$ cat src/rtl/mul_pipe_pkg.sv
// mul_pipe_pkg: op encodings, operand signedness helpers and the
// per-level 3:2 compressor schedules used by the reduction trees.
package mul_pipe_pkg;

  localparam logic [1:0] MUL_OP_MUL    = 2'd0;
  localparam logic [1:0] MUL_OP_MULH   = 2'd1;
  localparam logic [1:0] MUL_OP_MULHSU = 2'd2;
  localparam logic [1:0] MUL_OP_MULHU  = 2'd3;

  function automatic logic op_a_signed(
    input logic [1:0] op
  );
    return (op == MUL_OP_MULH) ||
           (op == MUL_OP_MULHSU);
  endfunction

  function automatic logic op_b_signed(
    input logic [1:0] op
  );
    return op == MUL_OP_MULH;
  endfunction

  function automatic logic op_hi(
    input logic [1:0] op
  );
    return op != MUL_OP_MUL;
  endfunction

  // Largest Dadda height (2,3,4,6,9,13,...) below n.
  function automatic int dadda_target(
    input int n
  );
    int d;
    d = 2;
    while ((d * 3) / 2 < n) d = (d * 3) / 2;
    return d;
  endfunction

  // Compressors per level; each one removes a row.
  function automatic int dadda_cmp(
    input int n
  );
    return (n > 2) ? n - dadda_target(n) : 0;
  endfunction

  function automatic int wallace_cmp(
    input int n
  );
    return (n > 2) ? n / 3 : 0;
  endfunction

endpackage

$ cat src/rtl/mul_pipe_trees.sv
// dadda / wallace: partial-product reduction trees, a_i*b_i -> z0_o+z1_o.
// Ports: a_i, b_i (XLEN unsigned); z0_o, z1_o (2*XLEN carry-save pair).
module dadda
  import mul_pipe_pkg::*;
#(
  parameter int XLEN = 32
) (
  input  logic [XLEN-1:0]   a_i,
  input  logic [XLEN-1:0]   b_i,
  output logic [2*XLEN-1:0] z0_o,
  output logic [2*XLEN-1:0] z1_o
);

  localparam int W = 2 * XLEN;

  function automatic int rows_at(
    input int l
  );
    int n;
    n = XLEN;
    for (int i = 0; i < l; i++)
      n = n - dadda_cmp(n);
    return n;
  endfunction

  logic [W-1:0] lvl [XLEN+1][XLEN];

  for (genvar i = 0; i < XLEN; i++) begin : g_pp
    assign lvl[0][i] = b_i[i] ? (W'(a_i) << i) : '0;
  end

  for (genvar l = 0; l < XLEN; l++) begin : g_lvl
    localparam int N = rows_at(l);
    localparam int G = dadda_cmp(N);
    localparam int M = N - G;
    for (genvar j = 0; j < XLEN; j++) begin : g_row
      localparam int K = 3 * (j / 2);
      if (j < 2 * G && j % 2 == 0) begin : g_s
        assign lvl[l+1][j] = lvl[l][K] ^
                             lvl[l][K+1] ^
                             lvl[l][K+2];
      end else if (j < 2 * G) begin : g_c
        assign lvl[l+1][j] =
          ((lvl[l][K] & lvl[l][K+1]) |
           (lvl[l][K] & lvl[l][K+2]) |
           (lvl[l][K+1] & lvl[l][K+2])) << 1;
      end else if (j < M) begin : g_p
        assign lvl[l+1][j] = lvl[l][j+G];
      end else begin : g_z
        assign lvl[l+1][j] = '0;
      end
    end
  end

  assign z0_o = lvl[XLEN][0];
  assign z1_o = lvl[XLEN][1];

endmodule

module wallace
  import mul_pipe_pkg::*;
#(
  parameter int XLEN = 32
) (
  input  logic [XLEN-1:0]   a_i,
  input  logic [XLEN-1:0]   b_i,
  output logic [2*XLEN-1:0] z0_o,
  output logic [2*XLEN-1:0] z1_o
);

  localparam int W = 2 * XLEN;

  function automatic int rows_at(
    input int l
  );
    int n;
    n = XLEN;
    for (int i = 0; i < l; i++)
      n = n - wallace_cmp(n);
    return n;
  endfunction

  logic [W-1:0] lvl [XLEN+1][XLEN];

  for (genvar i = 0; i < XLEN; i++) begin : g_pp
    assign lvl[0][i] = b_i[i] ? (W'(a_i) << i) : '0;
  end

  for (genvar l = 0; l < XLEN; l++) begin : g_lvl
    localparam int N = rows_at(l);
    localparam int G = wallace_cmp(N);
    localparam int M = N - G;
    for (genvar j = 0; j < XLEN; j++) begin : g_row
      localparam int K = 3 * (j / 2);
      if (j < 2 * G && j % 2 == 0) begin : g_s
        assign lvl[l+1][j] = lvl[l][K] ^
                             lvl[l][K+1] ^
                             lvl[l][K+2];
      end else if (j < 2 * G) begin : g_c
        assign lvl[l+1][j] =
          ((lvl[l][K] & lvl[l][K+1]) |
           (lvl[l][K] & lvl[l][K+2]) |
           (lvl[l][K+1] & lvl[l][K+2])) << 1;
      end else if (j < M) begin : g_p
        assign lvl[l+1][j] = lvl[l][j+G];
      end else begin : g_z
        assign lvl[l+1][j] = '0;
      end
    end
  end

  assign z0_o = lvl[XLEN][0];
  assign z1_o = lvl[XLEN][1];

endmodule

$ cat src/rtl/mul_pipe.sv
// mul_pipe: 3-stage elastic RISC-V M-extension multiplier.
// Ports: clock/reset/flush; in_* request (valid/ready); out_* result.
module mul_pipe
  import mul_pipe_pkg::*;
#(
  parameter int XLEN = 32,
  parameter int TYP  = 0,
  parameter int TAGW = 5
) (
  input  logic              clock,
  input  logic              reset,
  input  logic              flush,
  input  logic              in_valid,
  output logic              in_ready,
  input  logic [1:0]        in_op,
  input  logic [XLEN-1:0]   in_a,
  input  logic [XLEN-1:0]   in_b,
  input  logic [TAGW-1:0]   in_tag,
  output logic              out_valid,
  input  logic              out_ready,
  output logic [XLEN-1:0]   out_res,
  output logic [2*XLEN-1:0] out_prod,
  output logic [TAGW-1:0]   out_tag
);

  localparam int W = 2 * XLEN;

  typedef struct packed {
    logic [XLEN-1:0] mag_a;
    logic [XLEN-1:0] mag_b;
    logic            neg;
    logic [1:0]      op;
    logic [TAGW-1:0] tag;
  } s1_t;

  typedef struct packed {
    logic [W-1:0]    z0;
    logic [W-1:0]    z1;
    logic            neg;
    logic [1:0]      op;
    logic [TAGW-1:0] tag;
  } s2_t;

  s1_t             s1_q, s1_d;
  s2_t             s2_q, s2_d;
  logic            s1_v_q, s1_v_d;
  logic            s2_v_q, s2_v_d;
  logic            s3_v_q, s3_v_d;
  logic [W-1:0]    prod_q, prod_d;
  logic [XLEN-1:0] res_q, res_d;
  logic [TAGW-1:0] tag_q;
  logic            s1_adv, s2_adv;
  logic            accept;
  logic            sgn_a, sgn_b;
  logic [W-1:0]    z0, z1, sum;

  assign s2_adv   = s2_v_q && (!s3_v_q || out_ready);
  assign s1_adv   = s1_v_q && (!s2_v_q || s2_adv);
  assign in_ready = !s1_v_q || s1_adv;
  assign accept   = in_valid && in_ready && !flush;

  always_comb begin
    sgn_a = op_a_signed(in_op) & in_a[XLEN-1];
    sgn_b = op_b_signed(in_op) & in_b[XLEN-1];
    s1_d.mag_a = sgn_a ? (~in_a + XLEN'(1)) : in_a;
    s1_d.mag_b = sgn_b ? (~in_b + XLEN'(1)) : in_b;
    s1_d.neg   = sgn_a ^ sgn_b;
    s1_d.op    = in_op;
    s1_d.tag   = in_tag;
  end

  if (TYP == 1) begin : g_wallace
    wallace #(.XLEN(XLEN)) u_tree (
      .a_i  (s1_q.mag_a),
      .b_i  (s1_q.mag_b),
      .z0_o (z0),
      .z1_o (z1)
    );
  end else begin : g_dadda
    dadda #(.XLEN(XLEN)) u_tree (
      .a_i  (s1_q.mag_a),
      .b_i  (s1_q.mag_b),
      .z0_o (z0),
      .z1_o (z1)
    );
  end

  always_comb begin
    s2_d.z0  = z0;
    s2_d.z1  = z1;
    s2_d.neg = s1_q.neg;
    s2_d.op  = s1_q.op;
    s2_d.tag = s1_q.tag;
  end

  assign sum    = s2_q.z0 + s2_q.z1;
  assign prod_d = s2_q.neg ? (~sum + W'(1)) : sum;
  assign res_d  = op_hi(s2_q.op) ?
                  prod_d[W-1:XLEN] :
                  prod_d[XLEN-1:0];

  always_comb begin
    s1_v_d = accept | (s1_v_q & ~s1_adv);
    s2_v_d = s1_adv | (s2_v_q & ~s2_adv);
    s3_v_d = s2_adv | (s3_v_q & ~out_ready);
    if (flush) begin
      s1_v_d = 1'b0;
      s2_v_d = 1'b0;
      s3_v_d = 1'b0;
    end
  end

  always_ff @(posedge clock or negedge reset) begin
    if (!reset) begin
      s1_v_q <= 1'b0;
      s2_v_q <= 1'b0;
      s3_v_q <= 1'b0;
      s1_q   <= '0;
      s2_q   <= '0;
      prod_q <= '0;
      res_q  <= '0;
      tag_q  <= '0;
    end else begin
      s1_v_q <= s1_v_d;
      s2_v_q <= s2_v_d;
      s3_v_q <= s3_v_d;
      if (accept) s1_q <= s1_d;
      if (s1_adv) s2_q <= s2_d;
      if (s2_adv) begin
        prod_q <= prod_d;
        res_q  <= res_d;
        tag_q  <= s2_q.tag;
      end
    end
  end

  assign out_valid = s3_v_q;
  assign out_res   = res_q;
  assign out_prod  = prod_q;
  assign out_tag   = tag_q;

endmodule

$ cat config.mk
export PLATFORM = asap7
export DESIGN_NAME = mul_pipe
export DESIGN_NICKNAME = d
export VERILOG_FILES = /design/src/rtl/mul_pipe_pkg.sv /design/src/rtl/mul_pipe_trees.sv /design/src/rtl/mul_pipe.sv
export SDC_FILE = /design/constraint.sdc
export NUM_CORES = 2
export LEC_CHECK = 0
export ABC_AREA = 0
export ABC_CLOCK_PERIOD_IN_PS = 1445
export BUFFER_PORTS_ARGS = -buffer_cell BUFx2_ASAP7_75t_R
export CAP_MARGIN = 15
export CELL_PAD_IN_SITES_DETAIL_PLACEMENT = 1
export CELL_PAD_IN_SITES_GLOBAL_PLACEMENT = 1
export CORE_MARGIN = 1
export CORE_UTILIZATION = 56
export CORNER = BC
export CTS_BUF_LIST = BUFx2_ASAP7_75t_R BUFx4_ASAP7_75t_R BUFx8_ASAP7_75t_R
export DETAILED_ROUTE_END_ITERATION = 10
export PLACE_DENSITY_LB_ADDON = 0.1
export SLEW_MARGIN = 20
export SYNTH_ARGS = -nofsm -noshare
export SYNTH_HDL_FRONTEND = slang
export SYNTH_SLANG_ARGS = --single-unit
$ cat constraint.sdc
# times in ps, capacitances in fF
create_clock -name clock -period 1445 [get_ports clock]
set_input_delay 289 -clock clock [delete_from_list [all_inputs] [get_ports clock]]
set_output_delay 289 -clock clock [all_outputs]
set_load 3 [all_outputs]
==> impl_metrics.tcl <==
set metrics [dict create \
    drcViolationCount 0 \
    rr_startpoint "s1_q[8]$_DFFE_PN0P_" \
    clk_pin_slew_ps 12 \
    tightest_slew_ps 274 \
    grt_pass1_wl_um 24100 \
    whs_path_depth 1 \
    holdCritStartpoint "out_res[27]$_DFFE_PN0P_" \
    yosysWarnings 1 \
    dp_hpwl_um 12300 \
    clock_latency_ps 73 \
    synth.distinct_cells 44 \
    status "finished clean" \
    r2r_cells 11 \
    ys_async_sr_fraction_pct 100 \
    whs_endpoint "out_res[27]$_DFFE_PN0P_" \
    synthCells 5612 \
    critical_path_arrival_ps 711 \
    dpl_cell_area_um2 700 \
    layout-drive-gt1-share_pct 31.8 \
    drt_iter0_markers 1131 \
    dieArea_mm2 0.00137 \
    num_vias 45200 \
    drt-total-wl_um 14900 \
    hold_buffers 0 \
    final_max_slew_viol_count 0 \
    required_ps 1498 \
    cts_buffers 39 \
    synth_flop_cell "DFFASRHQNx1" \
    fp.dieW_um 37.0 \
    period_needed_ps 658 \
    hold_viol_final 0 \
    grt_pass1_vias 45500 \
    top_layer "M6" \
    min_period_over_period_pct 45.5 \
    die_h_um 37.0 \
    synth_top_area_share_pct 26.4 \
    area_delta_synth_final_pct 3.74 \
    syn_area_um2 685 \
    antenna_cells 0 \
    cts_root_buf "BUFx8" \
    grt_overflow 0 \
    setup_tns_ps 0 \
    ys_seq_area_share_pct 16.8 \
    post_cts.repair.setup_buffers 0 \
    rrSetupSlack_ps 812 \
    grt_setup_unrepaired "no" \
    clk_path_buf_depth 3 \
    cts_resized 0 \
    ant_nets 0 \
    fp.coreArea_mm2 0.00122 \
    wl_m4_um 1510 \
    fin_ws_ps 787 \
    avgSynthCellArea_um2 0.122 \
    route.layer.m2.wl_um 5380 \
    final_util_pct 58.4 \
    cts_tree "done" \
    clock_sinks 303 \
    fin_area_um2 711 \
    skew_ps 6.68 \
    hold_path_class "reg -> reg" \
    grt_usage_pct 13.6 \
    final-setup-viol-count 0 \
    place_ws_ps 721 \
    synth_area_leader_cell "FAx1" \
    critPathCaptureType "register" \
    ios 179 \
    cap_viol_max_count 0 \
    path_class "in -> reg" \
    cts_max_level 2 \
    start_util_pct 56.3 \
    timing.rr.end "s2_q[95]$_DFFE_PN0P_" \
    nets 6790 \
    port_buffers 178 \
    vias_per_cell 7.31 \
    firstDrtPassIters 4 \
    cp_max_fo 6 \
    relSlewSlack_pct 14.4 \
    m3_length_um 7820 \
    gp_congestion 0.597 \
    synthTopCellsByArea "FAx1 (26%), DFFASRHQNx1 (17%), OR2x2 (8.4%)" \
    ys_seq_elements 303 \
    wl_per_cell_um 2.42 \
    grt_max_degree 103 \
    fmax_mhz 1520 \
    rows 129 \
    start_kind "input pin" \
]
cells in the mapped netlist (4+ instances only):
cell and number:
AND2x2 158, AND3x1 70, AND4x1 67, AND5x1 19, AO211x2 15, AO21x1 203
AO221x1 10, AO22x1 4, AO31x2 10, AOI211x1 22, AOI21x1 65, AOI22x1 6
BUFx2 376, DFFASRHQNx1 303, FAx1 886, INVx1 1011, MAJx2 47, NAND2x1 222
NAND3x1 5, NOR2x1 572, NOR3x1 14, OA211x2 36, OA21x2 189, OA222x2 4
OA22x2 8, OA31x2 12, OAI21x1 61, OAI22x1 15, OR2x2 661, OR3x1 92
OR3x2 5, OR3x4 4, OR4x1 32, OR5x1 11, XNOR2x2 226, XOR2x2 158
cell families after synthesis:
logic type,synth area share (%)
AO/OA/AOI/OAI,11.2
XOR/XNOR,9.01
adder cells (fa/ha/maj),27.3
buffers and inverters,10.5
flip-flops,16.8
other,0.00638
AND/OR/NAND/NOR,25.3
stage by stage:
step / cells / hold WS, ps
CTS: 6182 / 38.6
global placement: 6110 / 38.2
global route: 6182 / 40.4
floorplan: 5914 / 36.9
finish: 6182 / 38.5
detailed placement: 6110 / 38.3
registers in the layout (all words and copies together) (netlist names):
register   flops
out_valid      1
out_prod      64
out_tag        5
s2_q         127
out_res       32
s2_v_q         1
s1_q          72
s1_v_q         1
metal layers:
| layer | global-route usage [%] | up-vias |
|---|---|---|
| M3 | 29.0 | 2403 |
| M5 | 1.67 | 2 |
| M1 | - | 15200 |
| M4 | 2.20 | 182 |
| M7 | 0.00407 | - |
| M2 | 33.2 | 27400 |
| M6 | 0.00455 | 0 |
critical path, cell delays in order:
cell	delay (ps)
BUFx2	16
OR5x1	39
OR4x1	37
OR5x1	44
OR5x1	45
OR3x1	31
OR3x1	31
OR4x1	37
OR5x1	44
OR3x1	29
OR3x1	24
NAND2x1	10
AND3x1	19
AO21x1	12
cell usage in the layout (no fill, tap or decap), drive strengths merged, types with 67 or more instances in the layout:
cell,count
OA21,189
NAND2,222
AND3,70
OR3,101
XNOR2,226
AO21,203
BUF,308
DFFASRHQN,303
XOR2,159
FA,886
INV,1022
AND4,67
OR2,661
AND2,158
TIEHI,303
NOR2,572
final cells by class:
cell class                 count  area (um^2)
tap                          323         9.42
clock inverter                13         1.56
fill                        9307          506
tie                          303         13.3
timing repair buffer         249         19.5
clock buffer                  59         9.20
inverter                    1011         44.2
sequential                   303          115
multi-input combinational   3921          499
worst max-delay path by stage:
stage	startpoint	to	slack (ps)
after detailed placement	in_a[0]	s1_q[71]$_DFFE_PN0P_	721
after global placement	in_b[3]	s1_q[37]$_DFFE_PN0P_	723
after global routing	out_ready	in_ready	786
after floorplan	in_b[4]	s1_q[37]$_DFFE_PN0P_	758
after CTS	out_ready	in_ready	788
final	in_a[0]	s1_q[71]$_DFFE_PN0P_	787
Power is left out: the tool's default activity adds up to more than one toggle a clock period on the data nets, which glitch-free logic cannot reach.
